$ cat src/rtl/demux_pkg.sv
// Shared helpers for the demux family: channel count, credit width, slot offsets.
package demux_pkg;

    // Number of channels addressed by a select of the given width.
    function automatic int num_ch(input int sel_width);
        return 1 << sel_width;
    endfunction

    // Counter width able to hold 0..cmax without wrapping.
    function automatic int credit_width(input int cmax);
        return $clog2(cmax + 1);
    endfunction

    // LSB of slot idx within a flattened bus of dat_width-wide slots.
    function automatic int slot_lsb(input int idx, input int dat_width);
        return idx * dat_width;
    endfunction

endpackage

$ cat src/rtl/rr_arbiter.sv
// Combinational round-robin arbiter: first requester above last_grant, wrapping.
// N is expected to be a power of two so the index addition wraps naturally.
module rr_arbiter #(
    parameter int unsigned N     = 4,
    localparam int unsigned IDX_W = (N > 1) ? $clog2(N) : 1
) (
    input  logic [N-1:0]     req,
    input  logic [IDX_W-1:0] last_grant,
    output logic [N-1:0]     grant,
    output logic [IDX_W-1:0] grant_idx,
    output logic             any_grant
);

    logic [IDX_W-1:0] idx;

    // Walk from last_grant+1 upward; the first requester seen wins.
    always_comb begin
        grant     = '0;
        grant_idx = '0;
        any_grant = 1'b0;
        idx       = '0;
        for (int k = 1; k <= int'(N); k++) begin
            idx = last_grant + IDX_W'(k);
            if (!any_grant && req[idx]) begin
                grant[idx] = 1'b1;
                grant_idx  = idx;
                any_grant  = 1'b1;
            end
        end
    end

endmodule

$ cat src/rtl/demux_rr_sched.sv
// Credit-based round-robin scheduler feeding a registered one-hot 1-to-N demux.
module demux_rr_sched
    import demux_pkg::*;
#(
    parameter int unsigned DAT_WIDTH  = 8,
    parameter int unsigned SEL_WIDTH  = 2,
    parameter int unsigned CREDIT_MAX = 4,
    localparam int unsigned N          = num_ch(SEL_WIDTH)
) (
    input  logic                   clk,
    input  logic                   rst,
    input  logic                   in_valid,
    output logic                   in_ready,
    input  logic [DAT_WIDTH-1:0]   in_data,
    input  logic [N-1:0]           ch_enable,
    input  logic [N-1:0]           credit_ret,
    output logic [N-1:0]           out_valid,
    output logic [N*DAT_WIDTH-1:0] out_data,
    output logic [SEL_WIDTH-1:0]   out_sel,
    output logic                   credit_err
);

    localparam int unsigned CW = credit_width(CREDIT_MAX);
    localparam logic [CW-1:0] CMAX = CW'(CREDIT_MAX);

    logic [CW-1:0]          credit [N];
    logic [N-1:0]           eligible;
    logic [N-1:0]           over_ret;
    logic [N-1:0]           grant;
    logic [SEL_WIDTH-1:0]   grant_idx;
    logic [SEL_WIDTH-1:0]   last_grant;
    logic                   any_grant;
    logic                   accept;
    logic [N*DAT_WIDTH-1:0] slot_data;

    rr_arbiter #(
        .N (N)
    ) u_arb (
        .req        (eligible),
        .last_grant (last_grant),
        .grant      (grant),
        .grant_idx  (grant_idx),
        .any_grant  (any_grant)
    );

    assign in_ready = any_grant;
    assign accept   = in_valid && in_ready;

    for (genvar i = 0; i < int'(N); i++) begin : g_credit
        logic dispatch;
        assign dispatch    = accept && grant[i];
        assign eligible[i] = ch_enable[i] && (credit[i] != '0);
        // A return at the ceiling is an error unless this cycle also spends a credit.
        assign over_ret[i] = credit_ret[i] && !dispatch && (credit[i] == CMAX);

        // Per-channel credit counter: dispatch spends, return refills, both cancel.
        always_ff @(posedge clk) begin
            if (rst) begin
                credit[i] <= CMAX;
            end else if (dispatch && !credit_ret[i]) begin
                credit[i] <= credit[i] - CW'(1);
            end else if (!dispatch && credit_ret[i] && (credit[i] != CMAX)) begin
                credit[i] <= credit[i] + CW'(1);
            end
        end
    end

    // Slot fan-out: place the input word in the granted slot, zeros elsewhere.
    always_comb begin
        slot_data = '0;
        for (int i = 0; i < int'(N); i++) begin
            if (grant[i]) begin
                slot_data[slot_lsb(i, DAT_WIDTH) +: DAT_WIDTH] = in_data;
            end
        end
    end

    // Round-robin pointer; reset to N-1 so channel 0 is searched first.
    always_ff @(posedge clk) begin
        if (rst) begin
            last_grant <= '1;
        end else if (accept) begin
            last_grant <= grant_idx;
        end
    end

    // Output register: valid pulses for one cycle, data and select hold otherwise.
    always_ff @(posedge clk) begin
        if (rst) begin
            out_valid <= '0;
            out_data  <= '0;
            out_sel   <= '0;
        end else if (accept) begin
            out_valid <= grant;
            out_data  <= slot_data;
            out_sel   <= grant_idx;
        end else begin
            out_valid <= '0;
        end
    end

    // Sticky over-return flag, cleared only by reset.
    always_ff @(posedge clk) begin
        if (rst) begin
            credit_err <= 1'b0;
        end else if (|over_ret) begin
            credit_err <= 1'b1;
        end
    end

endmodule

$ cat config.mk
export PLATFORM = ihp-sg13g2
export DESIGN_NAME = demux_rr_sched
export DESIGN_NICKNAME = d
export VERILOG_FILES = /design/src/rtl/demux_pkg.sv /design/src/rtl/rr_arbiter.sv /design/src/rtl/demux_rr_sched.sv
export SDC_FILE = /design/constraint.sdc
export NUM_CORES = 1
export LEC_CHECK = 0
export BUFFER_PORTS_ARGS = -buffer_cell sg13g2_buf_2
export CORE_AREA = 25 25 137 140
export CTS_BUF_LIST = sg13g2_buf_4
export DETAILED_ROUTE_END_ITERATION = 8
export DIE_AREA = 0 0 162 165
export PLACE_DENSITY_LB_ADDON = 0.25
export RECOVER_POWER = 25
export SETUP_SLACK_MARGIN = 0.02
export SYNTH_ARGS = -nofsm -noshare
export SYNTH_HDL_FRONTEND = slang
export SYNTH_SLANG_ARGS = --single-unit
$ cat constraint.sdc
create_clock -name clk -period 2.5 [get_ports clk]
set_input_delay 0.125 -clock clk [delete_from_list [all_inputs] [get_ports clk]]
set_output_delay 0.125 -clock clk [all_outputs]
set_load 0.03 [all_outputs]
; Word-level counts from Yosys, hierarchy flattened
; Memory sizes are Yosys's and may differ from the RTL's.
; Index checks and enable logic that the tools add are counted.
[op_classes]
add_sub_neg = 11
order_cmp = 8
eq_ne = 8
n_mux = 70
bitwise = 12
reduce_logical = 49
[ops]
columns = operator, count
row1 = 1-bit 2-to-1 mux, 42
row2 = 1-bit logical AND, 32
row3 = 8-bit 2-to-1 mux, 4
row4 = 3-bit 2-to-1 mux, 8
row5 = 4-bit 2-to-1 mux, 4
row6 = 3-bit by 1-bit adder with 3-bit output (second input constant), 4
row7 = 3-bit equality test (second input constant), 4
row8 = 2-bit by 3-bit < comparator with 1-bit output (second input constant), 4
row9 = 3-bit != test (second input constant), 4
row10 = 4-bit OR, 3
row11 = 3-bit nonzero test, 4
row12 = 3-bit by 1-bit subtractor with 3-bit output (second input constant), 4
row13 = 1-bit zero test, 11
row14 = 1-bit binary-select mux with 2-bit select, 4
row15 = 1-bit demux with 2-bit select, 4
row16 = 2-bit by 1-bit >= comparator with 1-bit output (second input constant), 4
row17 = 2-bit 2-to-1 mux, 4
row18 = 1-bit OR, 8
row19 = 2-bit adder (second input constant), 2
row20 = 4-bit OR reduction, 1
row21 = 2-bit by 1-bit adder with 2-bit output (second input constant), 1
row22 = 2-bit OR reduction, 1
row23 = 1-bit inverter, 1
[word_totals]
reg_bits = 41
ramBits = 12
in_bits = 19
output_inout_bits = 40
wordCells = 164
n_memories = 1
[mem_list]
columns = name, depth, width, read_ports, rd_ports_with_merged_regs, write_ports, line_no
row1 = credit, 4, 3, 4, 0, 4, demux_rr_sched.sv:26  ; logic [CW-1:0] credit [N];

; Depth between registers and ports, before layout
; Gate-level depths: netlist (run 1).
[depth]
word_depth = 24
depth_mapped = 8
mapped_depth_nobuf = 6

; Cells and area by module
; A second synthesis (run 1) with hierarchy kept.
[hier_totals]
hier_cells = 277
hier_area_um2 = 4697.4
[by_module_without_submodules]
columns = module, instances, cells_per_inst, area_per_inst_um2, seq_area_each_um2
row1 = demux_rr_sched, 1, 243, 4338.2, 2596.4
row2 = rr_arbiter, 1, 34, 359.2, 0.0

; Worst setup path after synthesis (run 1)
; OpenSTA, ideal clock, no wires.
[synth_path]
path_type = register to register
from = memory credit[1][0] (netlist bit)
to = memory credit[1][0] (netlist bit)
setup_ns = 0.122
t_arrival_ns = 1.208
required_ns = 2.378
slack_ns = 1.171
stages_incl_launch_ff = 9
path_buffers = 2
synth_period_minus_slack_ns = 1.329
cell_sequence = dfrbpq_1 -> or3_1 -> a22oi_1 -> buf_2 -> a21o_1 -> nor4_1 -> buf_2 -> nand3_1 -> nand4_1
[synth_rtl]
columns = item, line_no
row1 = "start, declared", demux_rr_sched.sv:26

==> metrics.cfg, run 1 <==
[run_status]
outcome = finished, final reports clean

[logic_synthesis]
yosysWarningCount = 1
yosysMostFrequentCell = dfrbpq_1
ys_ff_latch = 53
ys_top_cells_by_area = dfrbpq_1 53%, a22oi_1 6.9%, inv_1 4.6%, a21o_1 3.4%, o21ai_1 3.3%
postSynthAreaPerCell_um2 = 16.4
synth_common_cells = 53 x dfrbpq_1, 41 x inv_1, 31 x a22oi_1
syn_inst = 298
ys_types = 30
yosysTopAreaCell = dfrbpq_1
syn-cell-area_um2 = 4890
synth_top_area_share_pct = 53.1
synth_ff_type = dfrbpq_1
synth_seq_area_share_pct = 53.1

[floorplanning]
start_util_pct = 38.7
dieWidth_um = 162
dieArea_um2 = 26700
ioPinCount = 59
die_y_um = 165
core.rowCount = 30
nWellTaps = 0
core-area_um2 = 12600

[route]
first_pass_iters = 4
dr_wl_metal4_um = 123
vias = 2414
drc = 0
viasPerCell = 5.73
wl_metal3_um = 4790
metal2_length_um = 5320
wl_per_cell_um = 24.3
first_iter_violations = 117
routed_wl_um = 10200
final_antenna_net_count = 0

[layout]
final_nets = 439
multiInputGateArea_um2 = 1990
drive_gt1_share_pct = 11.4
ff_latch_area_um2 = 2600
nFillCells = 784
syn_to_final_growth_pct = 20.7
finalNonFillerCells = 421
antenna_cells = 0

[setup_path]
cp_top_family = compound AO/OA/AOI/OAI gates
cp-end-kind = flip-flop
startpoint_type = flip-flop
crit_path_frequent_cell = a22oi_1
cp_num_buf_inv = 2
path_cells = or3_1, a22oi_1, a21o_1, nor4_1, buf_1, a22oi_1, inv_1
path_class = flip-flop to flip-flop
crit_path_start = credit[1][0]
reg2reg_from = credit[1][0]
worstPathRequired_ns = 2.62
max_stage_delay_ns = 0.35
cp_slowest_cell = nor4_1
cp_max_fo = 8
cp.arrival_ns = 1.90

[job]
maxCapViolCount = 0

[clock_network]
htreeDepth = 3
cts_setup_buffers = 0
cts_sinks = 53
cts_tree = done
ctsHoldBuffers = 0
clk_path_buf_depth = 2
cts.clk_slew.worst_paths_ns = 0.06
post_cts_resized = 0
cts-root-buf = buf_4
clock_latency_ns = 0.24
cts_buffers = 9

[timing]
fmax_ghz = 0.560
min_period_ns = 1.79
fin_skew_ns = 0.0110
max-slew-margin-rel_pct = 83.0
min_period_over_period_pct = 71.5
tns_ns = 0
worst_slack_ns = 0.713
worst_pin_slew_ns = 0.426
setup_viol = 0
holdWs_ns = 0.0785
rsz0062_at_grt = false
fanout_violations = 0
finalHoldViolations = 0
drv_slew = 0

[grt]
grt_pass1_wl_um = 16500
grtUsageTotal_pct = 5.46
grt_pass1_vias = 2580
globalRouteOverflowTotal = 0
grt_max_degree = 9
antenna_found_initial = 0

[power]
finalPower_mw = 1.89
p_leak_nw = 437
p_per_area_nw_per_um2 = 320
ir_worst_vdd_mv = 3.26

[placed_design]
dp_cells = 409
dp_slack_ns = 0.707
gp_congestion = 0.513
io_buffers = 58
dp_hpwl_um = 8160

[hold_path]
min_from = in_data[1]
min_path_type = input pin to flip-flop

## worst paths after layout
kind	to	slack (ns)	cells after the start
max reg2reg	out_data[13]	0.71	7
min reg2reg	out_data[11]	0.31	2
max	out_data[13]	0.71	7
min	out_data[17]	0.08	3
## state kept, by name, summed over array words and instances, names as in the netlist
signal	cells
credit_err	1
out_sel	2
out_data	32
out_valid	4
last_grant	2
credit	12
## final cells by class
type	count	area share [%]
clock inverters	3	0.277
multi-input cells	193	33.7
repair buffers	69	9.56
flip-flops and latches	53	44.0
tie cells	53	6.52
clock buffers	9	2.21
inverters	41	3.78
## per-stage QoR
step | area [um^2] | utilization, %
2_1_floorplan | 5270 | -
6_report | 5900 | 46.7
4_1_cts | 5940 | 47.1
5_1_grt | 5900 | 46.7
3_5_place_dp | 5800 | 45.9
3_3_place_gp | 5800 | 45.9
## tightest hold or removal path, stage by stage
cell,delay [ns]
buf_2,0.07
a22oi_1,0.06
inv_1,0.03
## routing by layer
layer | share of wire, % | up-vias | global-route usage (%)
Metal5 | 0 | - | 0
Metal4 | 1.2 | 0 | 0
Metal3 | 47 | 38 | 9.15
Metal2 | 52 | 1084 | 13.2
Metal1 | - | 1292 | -
## report_power, final
group | internal, mW | total (mW) | switching, mW
logic | 0.110 | 0.297 | 0.188
clock network | 0.137 | 0.324 | 0.187
registers | 1.22 | 1.27 | 0.0432
total | 1.47 | 1.89 | 0.418
## cells in the final DEF (no fill, tap or decap), drive strengths merged, types with 3 or more instances in the layout
cell type | netlist | final
buf | 10 | 78
nand3 | 9 | 9
nand4 | 7 | 7
mux2 | 4 | 4
inv | 41 | 44
nor2 | 15 | 15
nor2b | 3 | 3
nor3 | 13 | 13
a21o | 13 | 13
nand2b | 4 | 4
a22oi | 31 | 31
and2 | 13 | 13
nand2 | 18 | 18
o21ai | 18 | 18
or3 | 6 | 6
nor4 | 4 | 4
tiehi | 1 | 53
dfrbpq | 53 | 53
a21oi | 15 | 15
or2 | 4 | 4
a221oi | 6 | 6
or4 | 3 | 3
## cells by family after synthesis
| group | Yosys count | synth area share, % |
|---|---|---|
| buf+inv | 51 | 6.12 |
| flops | 53 | 53.1 |
| xor+xnor | 2 | 0.594 |
| compound gates | 83 | 18.2 |
| simple gates | 104 | 20.4 |
| mux | 4 | 1.48 |
| other cells | 1 | 0.148 |
No activity file was read; power rests on OpenSTA's default activity.
==> run 2, diff against run 1 <==
==> constraint.sdc (replaced) <==
create_clock -name clk -period 1.8 [get_ports clk]
set_input_delay 0.09 -clock clk [delete_from_list [all_inputs] [get_ports clk]]
set_output_delay 0.09 -clock clk [all_outputs]
set_load 0.03 [all_outputs]
==> run 2 against run 1 <==
Against the previous run:
- sequential cell count stayed put
- non-clock buffer count grew 8
- register-to-register slack worse by 0.51 ns
- clock skew down 0.0053 ns
- highest routed layer unchanged
- sequential share of layout area down 0.65 points
- combinational power increased by 44%
==> metrics.cfg, run 2 (same netlist as run 1, synthesis figures left out) <==
[timing]
tns_ns = 0  ; unchanged
min_period_ns = 1.59  ; -0.195 ns
finalHoldViolations = 0  ; unchanged
fmax_ghz = 0.628  ; +12%
worst_pin_slew_ns = 0.236  ; -0.189 ns
fin_skew_ns = 0.00566  ; -0.00533 ns
setup_viol = 0  ; unchanged
max-slew-margin-rel_pct = 90.6  ; +7.6 points
drv_slew = 0  ; unchanged
min_period_over_period_pct = 88.4  ; +17 points
rsz0062_at_grt = false
fanout_violations = 0  ; unchanged

[clock_network]
htreeDepth = 3  ; unchanged
cts_buffers = 9  ; unchanged
cts_tree = done
cts_sinks = 53  ; unchanged
cts-root-buf = buf_4
clock_latency_ns = 0.24  ; about the same
clk_path_buf_depth = 2  ; unchanged
cts.clk_slew.worst_paths_ns = 0.05  ; about the same

[floorplanning]
start_util_pct = 38.7  ; unchanged
core.rowCount = 30  ; unchanged
dieArea_um2 = 26700  ; unchanged
dieWidth_um = 162  ; unchanged
nWellTaps = 0  ; unchanged
die_y_um = 165  ; unchanged
ioPinCount = 59  ; unchanged
core-area_um2 = 12600  ; unchanged

[power]
p_leak_nw = 434  ; -0.77%
power_frac_seq_pct = 67.0  ; about the same
p_int_mw = 2.05  ; +40%
p_comb_share_pct = 16.3  ; +0.6 points
finalPower_mw = 2.63  ; +39%
ir_worst_vdd_mv = 2.63  ; -19%
switching_power_mw = 0.578  ; +38%
clkPwrFrac_pct = 16.8  ; -0.3 points
p_per_area_nw_per_um2 = 439  ; +37%
swShare_pct = 22.0  ; -0.13 points

[grt]
globalRouteOverflowTotal = 0  ; unchanged
grt_pass1_vias = 2537  ; -1.7%
grt_max_degree = 9  ; unchanged
grt_pass1_wl_um = 16300  ; -1.0%
grtUsageTotal_pct = 5.47  ; +0.0075 points
antenna_found_initial = 0  ; unchanged

[layout]
final_core_util_pct = 47.4  ; +0.70 points
final_nets = 447  ; +1.8%
syn_to_final_growth_pct = 22.5
nFillCells = 782  ; -0.26%
antenna_cells = 0  ; unchanged
reg.largest.list = out_data x32, credit x12, out_valid x4
largest_register_ffs = 32  ; unchanged
drive_gt1_share_pct = 12.1  ; +0.72 points
top_register = out_data
layout_common_cells = 53 x dfrbpq_1, 53 x tiehi, 44 x inv_1, 39 x buf_1, 37 x buf_2
finalNonFillerCells = 429  ; +1.9%

[route]
routed_wl_um = 10300  ; +0.83%
final_antenna_net_count = 0  ; unchanged
first_pass_iters = 4  ; unchanged
drc = 0  ; unchanged
first_iter_violations = 92  ; -21%
viasPerCell = 5.59  ; -2.6%
vias = 2397  ; -0.70%
wl_per_cell_um = 24.0  ; -1.0%

[setup_path]
r2r_setup_slack_ns = 0.21  ; -0.51 ns
worstPathRequired_ns = 1.92  ; -0.70 ns
reg2reg_from = credit[1][0]
startpoint_type = flip-flop
cp.arrival_ns = 1.72  ; -0.18 ns
rr_worst_depth = 8  ; +1
cp_max_fo = 8  ; unchanged
path_class = flip-flop to flip-flop
crit_path_start = credit[1][0]
cp-end-kind = flip-flop

[hold_path]
hold_depth = 3  ; unchanged
min_path_type = input pin to flip-flop
min_from = in_data[5]

[job]
maxCapViolCount = 0  ; unchanged

[placed_design]
dp_cells = 415  ; +1.5%
gp_congestion = 0.514  ; +0.12%
io_buffers = 58  ; unchanged
dp_hpwl_um = 8350  ; +2.3%

[run_status]
outcome = finished, final reports clean

-- run 2: changes by cell type in the layout (fill, tap and decap cells not counted), sizes merged --
| cell | change |
|---|---|
| buf | +8 |
-- run 2: through the flow --
step	setup WS (ns)	instance area, um^2	hold slack (ns)
after floorplan	0.471	5270	0.201
after global placement	0.194	5860	0.290
after detailed placement	0.194	5860	0.292
after CTS	0.167	6000	0.0425
after global routing	0.0413	5990	0.0247
final	0.208	5990	0.0554
-- run 2: timing repair --
action / CTS / global route
setup buffers: 0 / 2
endpoints found under the hold margin: 0 / 0
setup endpoints to repair: 0 / 15
gates resized for setup: 0 / 2
hold buffers: 0 / 0
-- run 2: layout make-up --
type / count / area, um^2 / share of cell area [%]
clock buffers: 9 / 131 / 2.18
flip-flops and latches: 53 / 2600 / 43.3
inverters: 41 / 223 / 3.73
multi-input cells: 193 / 2000 / 33.3
repair buffers: 77 / 642 / 10.7
tie cells: 53 / 385 / 6.42
clock inverters: 3 / 16.3 / 0.273
-- run 2: layer usage --
| metal | vias up | wire [um] | track usage (%) |
|---|---|---|---|
| Metal1 | 1306 | - | - |
| Metal2 | 1067 | 5370 | 13.4 |
| Metal3 | 24 | 4820 | 8.99 |
| Metal4 | 0 | 131 | 0 |
| Metal5 | - | 0 | 0 |
-- run 2: worst max-delay path, stage by stage (launching register included) --
cell	delay [ns]
dfrbpq_1	0.24
or3_1	0.25
a22oi_1	0.14
buf_1	0.17
a21oi_1	0.13
nor2_2	0.17
buf_1	0.20
and2_1	0.12
a21o_1	0.07
-- run 2: worst paths after layout --
check                       to
setup / recovery  out_data[28]
hold / removal    out_data[21]
setup reg to reg  out_data[28]
hold reg to reg   out_data[11]
-- run 2: power groups by stage --
stage                     combinational (mW)  clock, mW  sequential (mW)
after CTS                              0.429      0.464             1.76
after global placement                 0.426          0             1.78
after floorplan                        0.260          0             1.81
after detailed placement               0.428          0             1.78
final                                  0.428      0.441             1.76
after global routing                   0.481      0.513             1.77
==> run 3, diff against run 2 <==
--- a/config.mk
+++ b/config.mk
@@ -10,8 +10,9 @@
 export CTS_BUF_LIST = sg13g2_buf_4
 export DETAILED_ROUTE_END_ITERATION = 8
 export DIE_AREA = 0 0 162 165
+export GPL_TIMING_DRIVEN = 0
 export PLACE_DENSITY_LB_ADDON = 0.25
-export RECOVER_POWER = 25
+export RECOVER_POWER = 50
 export SETUP_SLACK_MARGIN = 0.02
 export SYNTH_ARGS = -nofsm -noshare
 export SYNTH_HDL_FRONTEND = slang
==> run 3 against run 2 <==
Against the previous run:
- via count rose by 3.3%
- final cell count rose by 1.2%
- routed wire length rose by 6.7%
- first-iteration DRC count rose by 35%
- hold slack got worse by 0.0010 ns
- highest routed layer unchanged
==> metrics.cfg, run 3 (same netlist as run 1, synthesis figures left out) <==
[route]
metal2_length_um = 5820  ; +8.4%
wl_per_cell_um = 25.4  ; +5.4%
wl_metal3_um = 4950  ; +2.8%
first_iter_violations = 124  ; +35%
viasPerCell = 5.71  ; +2.1%
final_antenna_net_count = 0  ; unchanged
first_pass_iters = 4  ; unchanged
drc = 0  ; unchanged
vias = 2476  ; +3.3%
dr_wl_metal4_um = 234  ; +79%
routed_wl_um = 11000  ; +6.7%

[placed_design]
dp_hpwl_um = 8630  ; +3.3%
place_area_um2 = 5850  ; -0.12%
io_buffers = 57  ; -1.7%
gp_congestion = 0.508  ; -1.1%

[power]
clkPwrFrac_pct = 16.9  ; about the same
p_leak_nw = 426  ; -1.7%
ir_worst_vdd_mv = 7.75  ; +190%
p_per_area_nw_per_um2 = 441  ; +0.48%
swShare_pct = 22.4  ; +0.39 points
p_comb_share_pct = 16.5  ; +0.2 points
power_frac_seq_pct = 66.6  ; -0.4 points
p_int_mw = 2.05  ; about the same
switching_power_mw = 0.591  ; +2.3%

[clock_network]
htreeDepth = 3  ; unchanged
cts-root-buf = buf_4
cts_sinks = 53  ; unchanged
cts_buffers = 9  ; unchanged
clk_path_buf_depth = 2  ; unchanged
cts_tree = done
ctsHoldBuffers = 0  ; unchanged
cts.clk_slew.worst_paths_ns = 0.06  ; about the same
clock_latency_ns = 0.24  ; about the same

[layout]
final_nets = 452  ; +1.1%
nFillCells = 815  ; +4.2%
final_common_cell = buf_1
top_register = out_data
largest_register_ffs = 32  ; unchanged
syn_to_final_growth_pct = 22.6  ; about the same
reg.largest.list = out_data x32, credit x12, out_valid x4
fin_area_um2 = 5990  ; about the same
layout_common_cells = 57 x buf_1, 53 x dfrbpq_1, 53 x tiehi, 44 x inv_1, 31 x a22oi_1
drive_gt1_share_pct = 9.22  ; -2.9 points
multiInputGateArea_um2 = 2000  ; +0.27%
antenna_cells = 0  ; unchanged
ff_latch_area_um2 = 2600  ; unchanged

[timing]
tns_ns = 0  ; unchanged
drv_slew = 0  ; unchanged
finalHoldViolations = 0  ; unchanged
setup_viol = 0  ; unchanged
worst_pin_slew_ns = 0.355  ; +0.119 ns
holdWs_ns = 0.0544  ; -0.00103 ns
fanout_violations = 0  ; unchanged
rsz0062_at_grt = false
fmax_ghz = 0.614  ; -2.2%
fin_skew_ns = 0.0104  ; +0.00474 ns
max-slew-margin-rel_pct = 85.8  ; -4.7 points
min_period_ns = 1.63  ; +0.0366 ns
min_period_over_period_pct = 90.5  ; +2.0 points

[grt]
antenna_found_initial = 0  ; unchanged
grt_pass1_vias = 2508  ; -1.1%
grtUsageTotal_pct = 5.68  ; +0.22 points
globalRouteOverflowTotal = 0  ; unchanged
grt_pass1_wl_um = 16700  ; +2.4%
grt_max_degree = 9  ; unchanged

[floorplanning]
nWellTaps = 0  ; unchanged
core-area_um2 = 12600  ; unchanged
die_y_um = 165  ; unchanged
dieWidth_um = 162  ; unchanged
ioPinCount = 59  ; unchanged
start_util_pct = 38.7  ; unchanged
core.rowCount = 30  ; unchanged
dieArea_um2 = 26700  ; unchanged

[setup_path]
cp.arrival_ns = 1.75  ; +0.03 ns
cp-end-kind = flip-flop
path_class = flip-flop to flip-flop
worstPathRequired_ns = 1.92  ; about the same
cp_max_fo = 8  ; unchanged
startpoint_type = flip-flop

[hold_path]
min_path_type = input pin to flip-flop

[run_status]
outcome = finished, final reports clean

[job]
maxCapViolCount = 0  ; unchanged

-- run 3: cell count changes in the layout (fill, tap and decap cells not counted), sizes merged --
cell | previous run | this run
buf | 86 | 91
-- run 3: final cells by class --
type | count | area share, %
plain buffers | 10 | 1.27
clock buffers | 9 | 2.18
clock inverters | 3 | 0.272
inverters | 41 | 3.72
multi-input cells | 193 | 33.4
flip-flops and latches | 53 | 43.3
tie cells | 53 | 6.42
repair buffers | 72 | 9.41
-- run 3: what timing repair did --
action,CTS,global route
pin swaps,0,3
setup buffers,0,6
resized for setup,2,4
endpoints found under the setup margin,9,31
-- run 3: worst paths after layout --
| kind | start | end | slack [ns] | cells past startpoint |
|---|---|---|---|---|
| setup / recovery | credit[3][0] | credit[1][0] | 0.17 | 8 |
| hold reg to reg | out_data[13] | out_data[13] | 0.31 | 2 |
| hold / removal | in_data[4] | out_data[4] | 0.05 | 3 |
| setup reg to reg | credit[3][0] | credit[1][0] | 0.17 | 8 |
-- run 3: worst max-delay path, cell delays in order, from the launching register on --
cell      delay (ns)
dfrbpq_1        0.26
or3_1           0.19
a22oi_1         0.17
a21o_1          0.22
nor4_2          0.21
buf_2           0.15
buf_2           0.15
nand3_1         0.11
nand4_1         0.06
-- run 3: metal layers --
| metal | share of wire [%] | up-vias | global-route usage, % |
|---|---|---|---|
| Metal1 | - | 1313 | - |
| Metal2 | 53 | 1111 | 14.3 |
| Metal3 | 45 | 52 | 9.08 |
| Metal4 | 2.1 | 0 | 0 |
| Metal5 | 0 | - | 0 |
-- run 3: power groups by stage --
stage	registers, mW	clock network [mW]	logic (mW)
2_1_floorplan	1.81	0	0.260
3_3_place_gp	1.78	0	0.418
3_5_place_dp	1.79	0	0.431
4_1_cts	1.76	0.469	0.434
5_1_grt	1.77	0.515	0.484
6_report	1.76	0.446	0.437
-- run 3: per-stage QoR --
step                util, %  total power, mW  setup slack [ns]  cells
floorplan                 -             2.07             0.471    350
global placement       45.8             2.20            0.0225    407
detailed placement     46.3             2.22           -0.0354    416
CTS                    47.6             2.66            0.0575    428
global route           47.5             2.77            0.0173    434
finish                 47.5             2.65             0.172    434
